===== config.mk =====
export PLATFORM = ihp-sg13g2
export DESIGN_NAME = bus_grant_arbiter_flat
export DESIGN_NICKNAME = d
export VERILOG_FILES = /design/src/rtl/bus_grant_arbiter_pkg.sv /design/src/rtl/bus_grant_arbiter_if.sv /design/src/rtl/bus_grant_arbiter_rr_pick.sv /design/src/rtl/bus_grant_arbiter.sv /design/src/flat_wrapper.sv
export SDC_FILE = /design/constraint.sdc
export NUM_CORES = 1
export LEC_CHECK = 0
export BUFFER_PORTS_ARGS = -buffer_cell sg13g2_buf_1
export CAP_MARGIN = 10
export CORE_UTILIZATION = 26
export CTS_CLUSTER_DIAMETER = 60
export DETAILED_ROUTE_END_ITERATION = 16
export PLACE_DENSITY_LB_ADDON = 0.2
export SYNTH_ARGS = -nofsm -noshare
export SYNTH_HDL_FRONTEND = slang
export SYNTH_SLANG_ARGS = --single-unit

===== constraint.sdc =====
create_clock -name clk -period 3.48 [get_ports clk]
set_input_delay 0.174 -clock clk [delete_from_list [all_inputs] [get_ports clk]]
set_output_delay 0.174 -clock clk [all_outputs]
set_load 0.005 [all_outputs]

===== src/rtl/bus_grant_arbiter_pkg.sv =====
// +----------------------------------------------------------------------+
// | bus_pkg: shared constants and state codes for bus_grant_arbiter.   |
// | Rev 1.0 - initial release                                            |
// +----------------------------------------------------------------------+
`default_nettype none

package bus_pkg;

  localparam int NUM_SRC = 24;
  localparam int SEL_W   = 5;
  // Bit 20 is cleared: the downstream mux has no input 20.
  localparam logic [NUM_SRC-1:0] SRC_MASK = 24'hEFFFFF;

  // Source indices shared with the mux instantiation.
  localparam int SRC_FIRST = 0;
  localparam int SRC_HOLE  = 20;
  localparam int SRC_LAST  = NUM_SRC - 1;

  typedef logic [1:0] state_t;
  localparam logic [1:0] IDLE  = 2'd0;
  localparam logic [1:0] GRANT = 2'd1;
  localparam logic [1:0] LOCK  = 2'd2;

endpackage

`default_nettype wire


===== src/rtl/bus_grant_arbiter_if.sv =====
// +----------------------------------------------------------------------+
// | bus_grant_arbiter_if: request/grant bundle between sources and the  |
// | arbiter. Rev 1.0 - initial release                                   |
// +----------------------------------------------------------------------+
`default_nettype none

interface bus_grant_arbiter_if;
  logic [bus_pkg::NUM_SRC-1:0] req;
  logic                        lock;
  logic [bus_pkg::SEL_W-1:0]   sel;
  logic                        sel_valid;
  logic [bus_pkg::NUM_SRC-1:0] gnt;
  logic [15:0]                 conflict_cnt;
  logic                        bad_req;

  modport master (
    output req, lock,
    input  sel, sel_valid, gnt, conflict_cnt, bad_req
  );

  modport slave (
    input  req, lock,
    output sel, sel_valid, gnt, conflict_cnt, bad_req
  );
endinterface

`default_nettype wire


===== src/rtl/bus_grant_arbiter_rr_pick.sv =====
// +----------------------------------------------------------------------+
// | rr_pick: combinational round-robin picker, first set bit from ptr.  |
// | Rev 1.0 - initial release                                            |
// +----------------------------------------------------------------------+
`default_nettype none

module rr_pick
  import bus_pkg::*;
(
  input  logic [NUM_SRC-1:0] eff_req,
  input  logic [SEL_W-1:0]   ptr,
  output logic [SEL_W-1:0]   idx,
  output logic               any
);

  localparam logic [SEL_W:0] N_SRC = (SEL_W+1)'(NUM_SRC);

  logic [NUM_SRC-1:0] rot;
  logic [SEL_W-1:0]   pos;
  logic [SEL_W:0]     sum;

  // Rotate so ptr lands at bit 0, find the lowest set bit, then undo the rotation.
  always_comb begin
    rot = NUM_SRC'({eff_req, eff_req} >> ptr);
    pos = '0;
    for (int k = NUM_SRC - 1; k >= 0; k--) begin
      if (rot[k]) pos = SEL_W'(k);
    end
    sum = {1'b0, ptr} + {1'b0, pos};
    idx = (sum >= N_SRC) ? SEL_W'(sum - N_SRC) : sum[SEL_W-1:0];
  end

  assign any = |eff_req;

endmodule

`default_nettype wire


===== src/rtl/bus_grant_arbiter.sv =====
// +----------------------------------------------------------------------+
// | bus_grant_arbiter: round-robin grant + registered mux select with   |
// | lock. Optional stats via macro BUS_CONFLICT_STATS_EN. Rev 1.0        |
// +----------------------------------------------------------------------+
`default_nettype none

module bus_grant_arbiter
  import bus_pkg::*;
(
  input  logic                    clk,
  input  logic                    clr_n,
  bus_grant_arbiter_if.slave      bus
);

  state_t             state;
  logic [SEL_W-1:0]   ptr;
  logic [NUM_SRC-1:0] eff_req;
  logic [SEL_W-1:0]   ptr_after;
  logic [SEL_W-1:0]   pick_ptr;
  logic [SEL_W-1:0]   pick_idx;
  logic               pick_any;
  logic               hold;

  assign eff_req   = bus.req & SRC_MASK;
  assign ptr_after = (bus.sel == SEL_W'(NUM_SRC - 1)) ? '0 : bus.sel + SEL_W'(1);
  assign hold      = bus.lock & bus.req[bus.sel];
  // Leaving GRANT/LOCK re-picks from the advanced pointer in the same edge.
  assign pick_ptr  = (state == IDLE) ? ptr : ptr_after;

  rr_pick u_pick (
    .eff_req (eff_req),
    .ptr     (pick_ptr),
    .idx     (pick_idx),
    .any     (pick_any)
  );

  always_ff @(posedge clk or negedge clr_n) begin
    if (!clr_n) begin
      state         <= IDLE;
      ptr           <= '0;
      bus.sel       <= '0;
      bus.gnt       <= '0;
      bus.sel_valid <= 1'b0;
    end else begin
      case (state)
        IDLE: begin
          if (pick_any) begin
            bus.sel       <= pick_idx;
            bus.gnt       <= NUM_SRC'(1) << pick_idx;
            bus.sel_valid <= 1'b1;
            state         <= GRANT;
          end else begin
            bus.gnt       <= '0;
            bus.sel_valid <= 1'b0;
          end
        end
        GRANT, LOCK: begin
          if (hold) begin
            state <= LOCK;
          end else begin
            ptr <= ptr_after;
            if (pick_any) begin
              bus.sel       <= pick_idx;
              bus.gnt       <= NUM_SRC'(1) << pick_idx;
              bus.sel_valid <= 1'b1;
              state         <= GRANT;
            end else begin
              bus.gnt       <= '0;
              bus.sel_valid <= 1'b0;
              state         <= IDLE;
            end
          end
        end
        default: begin
          state         <= IDLE;
          bus.gnt       <= '0;
          bus.sel_valid <= 1'b0;
        end
      endcase
    end
  end

`ifdef BUS_CONFLICT_STATS_EN
  logic multi_req;
  // More than one bit set iff clearing the lowest set bit leaves something.
  assign multi_req = |(eff_req & (eff_req - NUM_SRC'(1)));

  always_ff @(posedge clk or negedge clr_n) begin
    if (!clr_n) begin
      bus.conflict_cnt <= '0;
      bus.bad_req      <= 1'b0;
    end else begin
      if (multi_req && (bus.conflict_cnt != 16'hFFFF))
        bus.conflict_cnt <= bus.conflict_cnt + 16'd1;
      if (|(bus.req & ~SRC_MASK))
        bus.bad_req <= 1'b1;
    end
  end
`else
  assign bus.conflict_cnt = '0;
  assign bus.bad_req      = 1'b0;
`endif

endmodule

`default_nettype wire


===== src/flat_wrapper.sv =====
// flat-port wrapper written by rule: the top's interface ports become plain ports
module bus_grant_arbiter_flat import bus_pkg::*;
  (clk, clr_n, bus_req, bus_lock, bus_sel, bus_sel_valid, bus_gnt, bus_conflict_cnt, bus_bad_req);
  bus_grant_arbiter_if bus_i ();
  input  logic clk;
  input  logic clr_n;
  input wire logic [$bits(bus_i.req)-1:0] bus_req;
  input wire logic [$bits(bus_i.lock)-1:0] bus_lock;
  output wire logic [$bits(bus_i.sel)-1:0] bus_sel;
  output wire logic [$bits(bus_i.sel_valid)-1:0] bus_sel_valid;
  output wire logic [$bits(bus_i.gnt)-1:0] bus_gnt;
  output wire logic [$bits(bus_i.conflict_cnt)-1:0] bus_conflict_cnt;
  output wire logic [$bits(bus_i.bad_req)-1:0] bus_bad_req;
  assign bus_i.req = bus_req;
  assign bus_i.lock = bus_lock;
  assign bus_sel = bus_i.sel;
  assign bus_sel_valid = bus_i.sel_valid;
  assign bus_gnt = bus_i.gnt;
  assign bus_conflict_cnt = bus_i.conflict_cnt;
  assign bus_bad_req = bus_i.bad_req;
  bus_grant_arbiter u_core (.clk(clk), .clr_n(clr_n), .bus(bus_i));
endmodule

Yosys cells after proc, flatten, opt, wreduce, memory -nomap -nowiden
Cells that the tools add are included.
- flip-flop bits (word level): 37
- output and inout bits: 47
- logic and storage cells: 67
- add/sub/neg operators: 3
- magnitude comparators: 2
- equality and inequality tests: 5
- shift-type cells: 2
- multiplexer cells: 42
- bitwise logic cells: 2
- reduce and logical (&&, ||, !) cells: 6
- operators by type and width (cell ; number):
    5-bit 2-to-1 mux ; 29
    24-bit 2-to-1 mux ; 2
    24-bit case mux with 2 select lines ; 1
    48-bit by 5-bit >> shifter with 24-bit output ; 1
    1-bit by 5-bit << shifter with 24-bit output, first input constant ; 1
    23-bit OR reduction ; 1
    5-bit case mux with 2 select lines ; 1
    5-bit by 5-bit adder with 6-bit output ; 1
    6-bit by 5-bit greater-or-equal comparator with 1-bit output, second input constant ; 1
    5-bit by 6-bit less-than comparator with 1-bit output, second input constant ; 1
    5-bit by 1-bit adder with 5-bit output, second input constant ; 1
    1-bit binary-select mux with 5-bit select ; 1
    5-bit == test, second input constant ; 1
    5-bit subtractor, second input constant ; 1
    1-bit 2-to-1 mux ; 4
    2-bit 2-to-1 mux ; 2
    2-bit case mux with 2 select lines ; 1
    2-bit AND reduction ; 2
    2-bit by 1-bit == test with 1-bit output, second input constant ; 1
    2-bit == test, second input constant ; 1
    2-bit logical NOT ; 1
    2-bit by 1-bit != test with 1-bit output, second input constant ; 1
    2-bit != test, second input constant ; 1
    1-bit case mux with 2 select lines ; 1
    4 further kinds ; 4

Logic depth before layout (Yosys ltp)
Gate-level depths: netlist of the first run.
- word-level depth: 35
- gate-level depth with buffers: 23
- mapped depth without buffers: 15

Modules after synthesis
From an unflattened synthesis of the first run, not the netlist that was laid out.
- cells, all modules: 619
- area, all modules: 10198.1 µm²
- modules (own cells, without submodules) (module ; instances ; cells an instance ; area each (µm²) ; sequential area each (µm²)):
    rr_pick ; 1 ; 424 ; 6413.3 ; 0.0
    bus_grant_arbiter ; 1 ; 195 ; 3784.8 ; 1812.6

Least setup slack after synthesis of the first run
No wires, ideal clock.
- path type: register -> register
- start: reg u_core.state[0]
- end: reg u_core.bus.gnt[10] (netlist name)
- setup time: 0.122 ns
- arrival time: 2.736 ns
- required time: 3.358 ns
- slack: 0.622 ns
- stages on the path, launching flop included: 23
- buffers on the path: 7
- period minus slack after synthesis: 2.858 ns
- cell sequence: dfrbpq_1 > buf_16 > or2_1 > buf_8 > mux2_2 > buf_8 > buf_16 > mux4_1 > mux2_1 > mux2_2 > mux2_2 > nor4_2 > nand4_1 > a21oi_2 > a221oi_1 > a22oi_1 > buf_8 > and2_2 > buf_8 > o21ai_1 > a221oi_1 > buf_4 > o21ai_1
- word-level cells in the longest chain between the ends: 34
- elaborated cells between the ends (all ways): 39
- those cells by class: 2 x add/sub; 1 x order compare; 3 x eq/ne; 2 x shift; 29 x mux; 2 x reduce/logical
- ends and longest elaborated chain (element ; line ; text):
    start, declared ; bus_grant_arbiter.sv:15 ; state_t state;
    start signal, assigned ; bus_grant_arbiter.sv:39 ; state <= IDLE;
    start signal, assigned ; bus_grant_arbiter.sv:51 ; state <= GRANT;
    start signal, assigned ; bus_grant_arbiter.sv:59 ; state <= LOCK;
    2-bit logical NOT ; bus_grant_arbiter.sv:28, bus_grant_arbiter.sv:45 ;
    5-bit 2-to-1 mux ; bus_grant_arbiter.sv:28 ; assign pick_ptr = (state == IDLE) ? ptr : ptr_after;
    48-bit by 5-bit >> shifter with 24-bit output ; bus_grant_arbiter_rr_pick.sv:24 ; rot = NUM_SRC'({eff_req, eff_req} >> ptr);
    5-bit 2-to-1 mux (24 in series) ; bus_grant_arbiter_rr_pick.sv:27 ; if (rot[k]) pos = SEL_W'(k);
    5-bit by 5-bit adder with 6-bit output ; bus_grant_arbiter_rr_pick.sv:29 ; sum = {1'b0, ptr} + {1'b0, pos};
    5-bit subtractor / 6-bit by 5-bit greater-or-equal comparator with 1-bit output (equally long branches) ; bus_grant_arbiter_rr_pick.sv:30 ; idx = (sum >= N_SRC) ? SEL_W'(sum - N_SRC) : sum[SEL_W-1:0];
    5-bit 2-to-1 mux ; bus_grant_arbiter_rr_pick.sv:30 ;
    1-bit by 5-bit << shifter with 24-bit output ; bus_grant_arbiter.sv:49, bus_grant_arbiter.sv:64 ;
    24-bit 2-to-1 mux ; bus_grant_arbiter.sv:47, bus_grant_arbiter.sv:62 ;
    24-bit 2-to-1 mux ; bus_grant_arbiter.sv:58 ; if (hold) begin
    24-bit case mux with 2 select lines ; bus_grant_arbiter.sv:45 ; case (state)
Parallel ways exist; a longest one is shown, timed or not. The select of a mux whose other input is x is not followed.
A chain may end at the register's enable or synchronous reset.

Worst setup path after layout of the first run
- start: reg u_core.state[1]
- end: reg u_core.bus.gnt[10] (netlist name)
- word-level cells in the longest chain between the ends: 34
- elaborated cells between the ends (all ways): 39
- those cells by class: 2 x add/sub; 1 x order compare; 3 x eq/ne; 2 x shift; 29 x mux; 2 x reduce/logical
- ends and longest elaborated chain (element ; line):
    2-bit logical NOT ; bus_grant_arbiter.sv:28, bus_grant_arbiter.sv:45
    5-bit 2-to-1 mux ; bus_grant_arbiter.sv:28
    48-bit by 5-bit >> shifter with 24-bit output ; bus_grant_arbiter_rr_pick.sv:24
    5-bit 2-to-1 mux (24 in series) ; bus_grant_arbiter_rr_pick.sv:27
    5-bit by 5-bit adder with 6-bit output ; bus_grant_arbiter_rr_pick.sv:29
    5-bit subtractor / 6-bit by 5-bit greater-or-equal comparator with 1-bit output (equally long branches) ; bus_grant_arbiter_rr_pick.sv:30
    5-bit 2-to-1 mux ; bus_grant_arbiter_rr_pick.sv:30
    1-bit by 5-bit << shifter with 24-bit output ; bus_grant_arbiter.sv:49, bus_grant_arbiter.sv:64
    24-bit 2-to-1 mux ; bus_grant_arbiter.sv:47, bus_grant_arbiter.sv:62
    24-bit 2-to-1 mux ; bus_grant_arbiter.sv:58
    24-bit case mux with 2 select lines ; bus_grant_arbiter.sv:45
Parallel ways exist; a longest one is shown, timed or not. The select of a mux whose other input is x is not followed.

==> key figures, run 1 <==
Clock tree
  • CTS max path bufs: 2
  • Clk sinks: 36
  • Reg clk slew, reported paths: 30 ps
  • CTS tree: built
  • TritonCTS buffer count: 9
  • H-tree level count: 3
  • Root Driver: buf_8
  • Worst skew pair latency: 170 ps

Worst setup path
  • Reg2reg setup slack: 260 ps
  • Worst Reg-to-Reg Cells: 21
  • Cell at the slowest stage of the critical path: mux4_1
  • Worst path top cell family by delay: compound AO/OA/AOI/OAI gates
  • Slowest cell delay on critical path: 260 ps
  • WP data arrival: around 3300 ps
  • Reg2reg start: u_core.state[1]
  • Startpoint types: flip-flop
  • Crit path buffers/inverters: 6
  • RR Endpoint: u_core.bus.gnt[10]
  • CP cell instances: o21ai_1 > buf_1 > nand2_1 > buf_2 > buf_1 > mux4_1 > mux2_1 > a22oi_1 > buf_2 > buf_1 > o21ai_1 > nand3_1 > a21oi_1 > a21o_1 > nand4_1 > a22oi_1 > and2_2 > xor2_1 > a221oi_1 > buf_4 > o21ai_1
  • Crit. End Element: flip-flop
  • Req. time, crit path: 3530 ps
  • Crit Path Max Fanout: 8
  • Setup CP Type: flip-flop to flip-flop

Placement
  • Hpwl dp: 18.25 mm
  • Port Buffers: between 50 and 60
  • GP Congestion: around 0.5

Worst hold path
  • Hold_sp: u_core.bus.gnt[3]
  • Worst Hold Path Cells: 2
  • Worst hold endpoint: u_core.bus.gnt[3]
  • Worst Hold Class: flip-flop to flip-flop

Timing
  • Relative slew slack: 87.08%
  • Worst clock skew: 3.589 ps
  • Max-fanout violation count: 0
  • Hold Fails Final Rpt: 0
  • Final Critical Period: 3224 ps
  • RSZ-0062 raised after global routing: false
  • Slew Limit Fails: 0
  • Final setup viols: 0
  • Setup_tns: 0 ps
  • Fin crit share: 92.64%
  • Worst-Margin Slew: around 320 ps
  • Max Freq: 310.2 MHz

Route
  • Routed vias/inst: 7.089
  • Metal4 wire length: 748 um
  • DRC Markers: 0
  • 1st-iter DRT viols: approximately 280
  • Wire length per cell: 34.00 um
  • Detailed Routing Iterations Pass 1: 4
  • DR vias: ~4600
  • WL final: 22.07 mm
  • Metal2 Wirelength: between 10 and 15 mm
  • Post-route ant nets: 0
  • Metal3 Wirelength: 9.621 mm

Yosys
  • Main flop type after synthesis: dfrbpq_1
  • Post-synth top area cell: dfrbpq_1
  • Mapped Cells: 559
  • Syn avg cell area: 15.39 um2
  • Total of warnings raised by yosys: 1
  • Seq/Total Area, Yosys: 20.50%
  • Post-synth top cells: o21ai_1, nand2_1, mux4_1
  • Top cells by area, synth: dfrbpq_1, mux4_1, o21ai_1, nand2_1, mux2_1
  • Yosys reg bits: 36
  • Yosys cell types: between 40 and 50
  • Most frequent cell after synthesis: o21ai_1
  • Synth top area share: 20.50%
  • Post-Synthesis Cell Area: 0.008604 mm2

Floorplan
  • DIE WIDTH: 216.9 um
  • Die height: 216.9 um
  • Die area: between 0.04 and 0.05 mm2
  • IO Count: 74
  • N_taps: 0
  • Row count: 47
  • Starting Density: 26.69%
  • Core area: 0.03223 mm2

Layout
  • Antenna cells: 0
  • Syn-to-layout area delta: 5.673%
  • Fillcell total: 2241
  • Layout cell share with drive strength beyond 1: 8.475%
  • Nets@finish: between 600 and 700

Outcome
  • Status: finished, final reports clean

Global routing
  • Vias in the first global route: around 4800
  • Gr ovfl total: 0
  • GRT Util Overall: just over 6%
  • Largest net degree at the start of global routing: 9
  • Initial antenna violation count: 0
  • First-pass GRT wire length: roughly 34 mm

Job
  • MaxCap Viol Count: 0
==> kinds of logic (layout without fill, tap and decap cells) <==
group | Yosys count | after routing | synth area share, %
flops | 36 | 36 | 20.50
buf+inv | 96 | 169 | 12.74
xor+xnor | 12 | 12 | 2.025
other cells | 1 | 18 | 0.08436
compound gates | 115 | 115 | 13.72
simple gates | 226 | 226 | 24.72
mux | 73 | 73 | 26.21
==> cell usage in the layout, fill, tap and decap left out, types with 19 or more instances in the layout <==
cell type,count
nor3_1,21
o21ai_1,56
nand3_1,23
dfrbpq_1,36
mux2_1,20
inv_1,23
buf_1,116
a21oi_1,19
nand2_1,52
nor2_1,31
mux4_1,46
==> worst reg2reg max path: cells and delay by family (launching register included) <==
family / cells / stage delay [ps]
AOI/OAI and AO/OA: 8 / 1070
buffers and inverters: 6 / 810
and+or+nand+nor: 4 / 520
muxes: 2 / 390
DFF: 1 / 240
xor gates and xnor gates: 1 / 80
==> stage by stage <==
stage / worst slack (ps) / utilization (%) / hold WS (ps) / instances / area (um2)
3_5_place_dp: 121.0 / 27.05 / 276.1 / 624 / 8718
5_1_grt: 9.022 / 28.21 / 302.7 / 649 / 9092
2_1_floorplan: 621.9 / - / 270.2 / 576 / 8727
4_1_cts: 108.8 / 27.77 / 283.9 / 637 / 8952
6_report: 256.1 / 28.21 / 281.3 / 649 / 9092
3_3_place_gp: 127.4 / 27.05 / 274.7 / 624 / 8718
==> area by class of cell <==
class	instances	area (um2)	area share (%)
multi-input cells	426	5759	63.34
inverters	19	103.4	1.137
clock inverters	4	21.77	0.2395
flip-flops and latches	36	1764	19.40
clock buffers	9	212.3	2.335
tie cells	18	130.6	1.437
repair buffers	137	1101	12.11
==> worst max path at each step <==
stage                                from                  to  cells past startpoint
after floorplan           u_core.state[0]  u_core.bus.gnt[10]                     22
after global placement    u_core.state[1]  u_core.bus.gnt[13]                     17
after detailed placement  u_core.state[1]  u_core.bus.gnt[10]                     17
after CTS                 u_core.state[1]   u_core.bus.gnt[9]                     17
after global routing      u_core.state[1]  u_core.bus.gnt[10]                     21
final                     u_core.state[1]  u_core.bus.gnt[10]                     21
==> routing by layer <==
layer / vias up / global-route usage [%] / share of wire, %
Metal1: 2276 / - / -
Metal2: 2223 / 15.27 / 53
Metal3: 102 / 9.691 / 44
Metal4: 0 / 0.3537 / 3.4
Metal5: - / 0 / 0
==> flip-flops by register name, summed over array words and instances (netlist names) <==
| name | cells |
|---|---|
| u_core.bus.gnt | 23 |
| u_core.bus.sel | 5 |
| u_core.bus.sel_valid | 1 |
| u_core.ptr | 5 |
| u_core.state | 2 |
==> timing repair <==
item / in CTS / in global routing
setup buffers: 0 / 12
resized for setup: 0 / 10
endpoints found under the setup margin: 0 / 24
endpoints found under the hold margin: 0 / 0
hold buffers: 0 / 0
Power of run 1 is left out: the tool's default activity adds up to more than one toggle a clock period on the data nets, which glitch-free logic cannot reach.
==> run 2: changes to the inputs <==
- clock period: 3.48 -> 4.15 ns (I/O delays scaled with it)
==> key figures, run 2 (synthesized netlist as in run 1, its figures left out) <==
Floorplan
  • IO Count: 74 (unchanged)
  • Starting Density: 26.69% (unchanged)
  • N_taps: 0 (unchanged)
  • DIE WIDTH: 216.9 um (unchanged)
  • Row count: 47 (unchanged)
  • Die height: 216.9 um (unchanged)
  • Core area: 0.03223 mm2 (unchanged)
  • Die area: 0.04705 mm2 (unchanged)

Global routing
  • First-pass GRT wire length: 33.30 mm (-2.5%)
  • Gr ovfl total: 0 (unchanged)
  • Vias in the first global route: 4682 (-2.5%)
  • Largest net degree at the start of global routing: 9 (unchanged)
  • Initial antenna violation count: 0 (unchanged)
  • GRT Util Overall: 6.043% (-0.13 points)

Clock tree
  • Resize count post-CTS: 0 (unchanged)
  • Root Driver: buf_8
  • Setup bufs post-CTS: 0 (unchanged)
  • CTS tree: built
  • Reg clk slew, reported paths: 30 ps (about the same)
  • CTS Hold Bufs: 0 (unchanged)
  • CTS max path bufs: 2 (unchanged)
  • Worst skew pair latency: 170 ps (about the same)
  • Clk sinks: 36 (unchanged)
  • TritonCTS buffer count: 9 (unchanged)
  • H-tree level count: 3 (unchanged)

Route
  • DR vias: 4459 (-3.1%)
  • Post-route ant nets: 0 (unchanged)
  • WL final: 21.55 mm (-2.3%)
  • Metal4 wire length: 581 um (-22%)
  • Metal2 Wirelength: 11.53 mm (-1.4%)
  • Detailed Routing Iterations Pass 1: 5 (+1)
  • 1st-iter DRT viols: 213 (-24%)
  • Wire length per cell: 34.87 um (+2.6%)
  • Routed vias/inst: 7.215 (+1.8%)
  • Metal3 Wirelength: 9.440 mm (-1.9%)
  • DRC Markers: 0 (unchanged)

Layout
  • Nets@finish: 643 (-4.6%)
  • Most frequent cells in the layout: buf_1, o21ai_1, nand2_1
  • Largest register by flop count: u_core.bus.gnt
  • Most common cell after layout, fill and taps aside: buf_1
  • Biggest regs: u_core.bus.gnt: 23 flops, u_core.bus.sel: 5 flops, u_core.ptr: 5 flops
  • Layout cell share with drive strength beyond 1: 5.502% (-3.0 points)
  • Antenna cells: 0 (unchanged)
  • Max reg flops: 23 (unchanged)
  • Syn-to-layout area delta: 1.835%

Timing
  • RSZ-0062 raised after global routing: false
  • Max Freq: 273.6 MHz (-12%)
  • Worst-Margin Slew: 538.6 ps (+214.6 ps)
  • Setup_tns: 0 ps (unchanged)
  • Fin crit share: 88.08% (-4.6 points)
  • Final Critical Period: 3655 ps (+431.4 ps)
  • Max-fanout violation count: 0 (unchanged)
  • Hold Fails Final Rpt: 0 (unchanged)
  • Worst clock skew: 1.708 ps (-1.881 ps)
  • Slew Limit Fails: 0 (unchanged)
  • Relative slew slack: 78.52% (-8.6 points)
  • Final setup viols: 0 (unchanged)

Worst setup path
  • Req. time, crit path: 4190 ps (+660 ps)
  • CP cell instances: o21ai_1 > and2_1 > buf_1 > mux4_1 > and3_1 > or4_1 > o21ai_1 > nand3_1 > nor2_2 > a21oi_1 > o21ai_1 > nand2_2 > buf_1 > and2_2 > xor2_1 > a221oi_1 > buf_1 > o21ai_1
  • Critical path depth: 18 (-14%)
  • Cell mode on critical path: o21ai_1
  • Crit Path Max Fanout: 8 (unchanged)
  • Worst path top cell family by delay: simple AND/OR/NAND/NOR gates
  • WP data arrival: 3700 ps (+430 ps)
  • Startpoint types: flip-flop
  • Cell at the slowest stage of the critical path: and2_1
  • Crit. End Element: flip-flop
  • Slowest cell delay on critical path: 340 ps (+80 ps)
  • Setup CP Type: flip-flop to flip-flop
  • Crit path buffers/inverters: 3 (-3)
  • Worst Reg-to-Reg Cells: 18 (-14%)

Job
  • MaxCap Viol Count: 0 (unchanged)

Outcome
  • Status: finished, final reports clean

Worst hold path
  • Worst Hold Path Cells: 2 (unchanged)
  • Worst Hold Class: flip-flop to flip-flop

Placement
  • Hpwl dp: 18.08 mm (-0.94%)
  • GP Congestion: 0.4975 (-1.2%)
  • Port Buffers: 55 (unchanged)
## run 2: cell types whose count changed in the layout (fill, tap and decap cells not counted), sizes merged
cell / delta
buf: -31
## run 2: path summary, 6_finish.rpt
kind                                    from                  to  slack [ps]
max in group asynchronous              clr_n       u_core.ptr[1]        2950
max reg2reg                  u_core.state[1]   u_core.bus.gnt[9]         490
min reg2reg                u_core.bus.gnt[6]   u_core.bus.gnt[6]         280
min in group asynchronous              clr_n  u_core.bus.gnt[18]         380
max                          u_core.state[1]   u_core.bus.gnt[9]         490
min                        u_core.bus.gnt[6]   u_core.bus.gnt[6]         280
## run 2: worst register-to-register path: stages (launching register included)
cell,delay [ps]
dfrbpq_1,250
o21ai_1,250
and2_1,340
buf_1,310
mux4_1,250
and3_1,130
or4_1,290
o21ai_1,150
nand3_1,180
nor2_2,100
a21oi_1,80
o21ai_1,160
nand2_2,90
buf_1,150
and2_2,160
xor2_1,110
a221oi_1,210
buf_1,240
o21ai_1,100
## run 2: per-stage QoR
stage          area [um2]  util, %  setup slack [ps]  hold WS, ps  std cells
2_1_floorplan        8727        -              1292        270.2        576
3_3_place_gp         8528    26.46             497.2        274.0        605
3_5_place_dp         8528    26.46             487.0        276.8        605
4_1_cts              8762    27.18             466.8        283.9        618
5_1_grt              8762    27.18             168.5        294.9        618
6_report             8762    27.18             494.7        282.7        618
## run 2: area by class of cell
class	count	area, um2
clock buffers	9	212.3
fillers	2259	23470
repair buffers	106	792.9
tie cells	18	130.6
multi-input cells	426	5737
clock inverters	4	21.77
inverters	19	103.4
flip-flops and latches	36	1764
## run 2: per-layer routing
layer	GRT usage, %	part of all wire, %	up-vias
Metal4	0.08376	2.7	0
Metal1	-	-	2213
Metal3	9.461	44	94
Metal2	15.26	53	2152
Metal5	0	0	-
Power of run 2 is left out for the same reason.
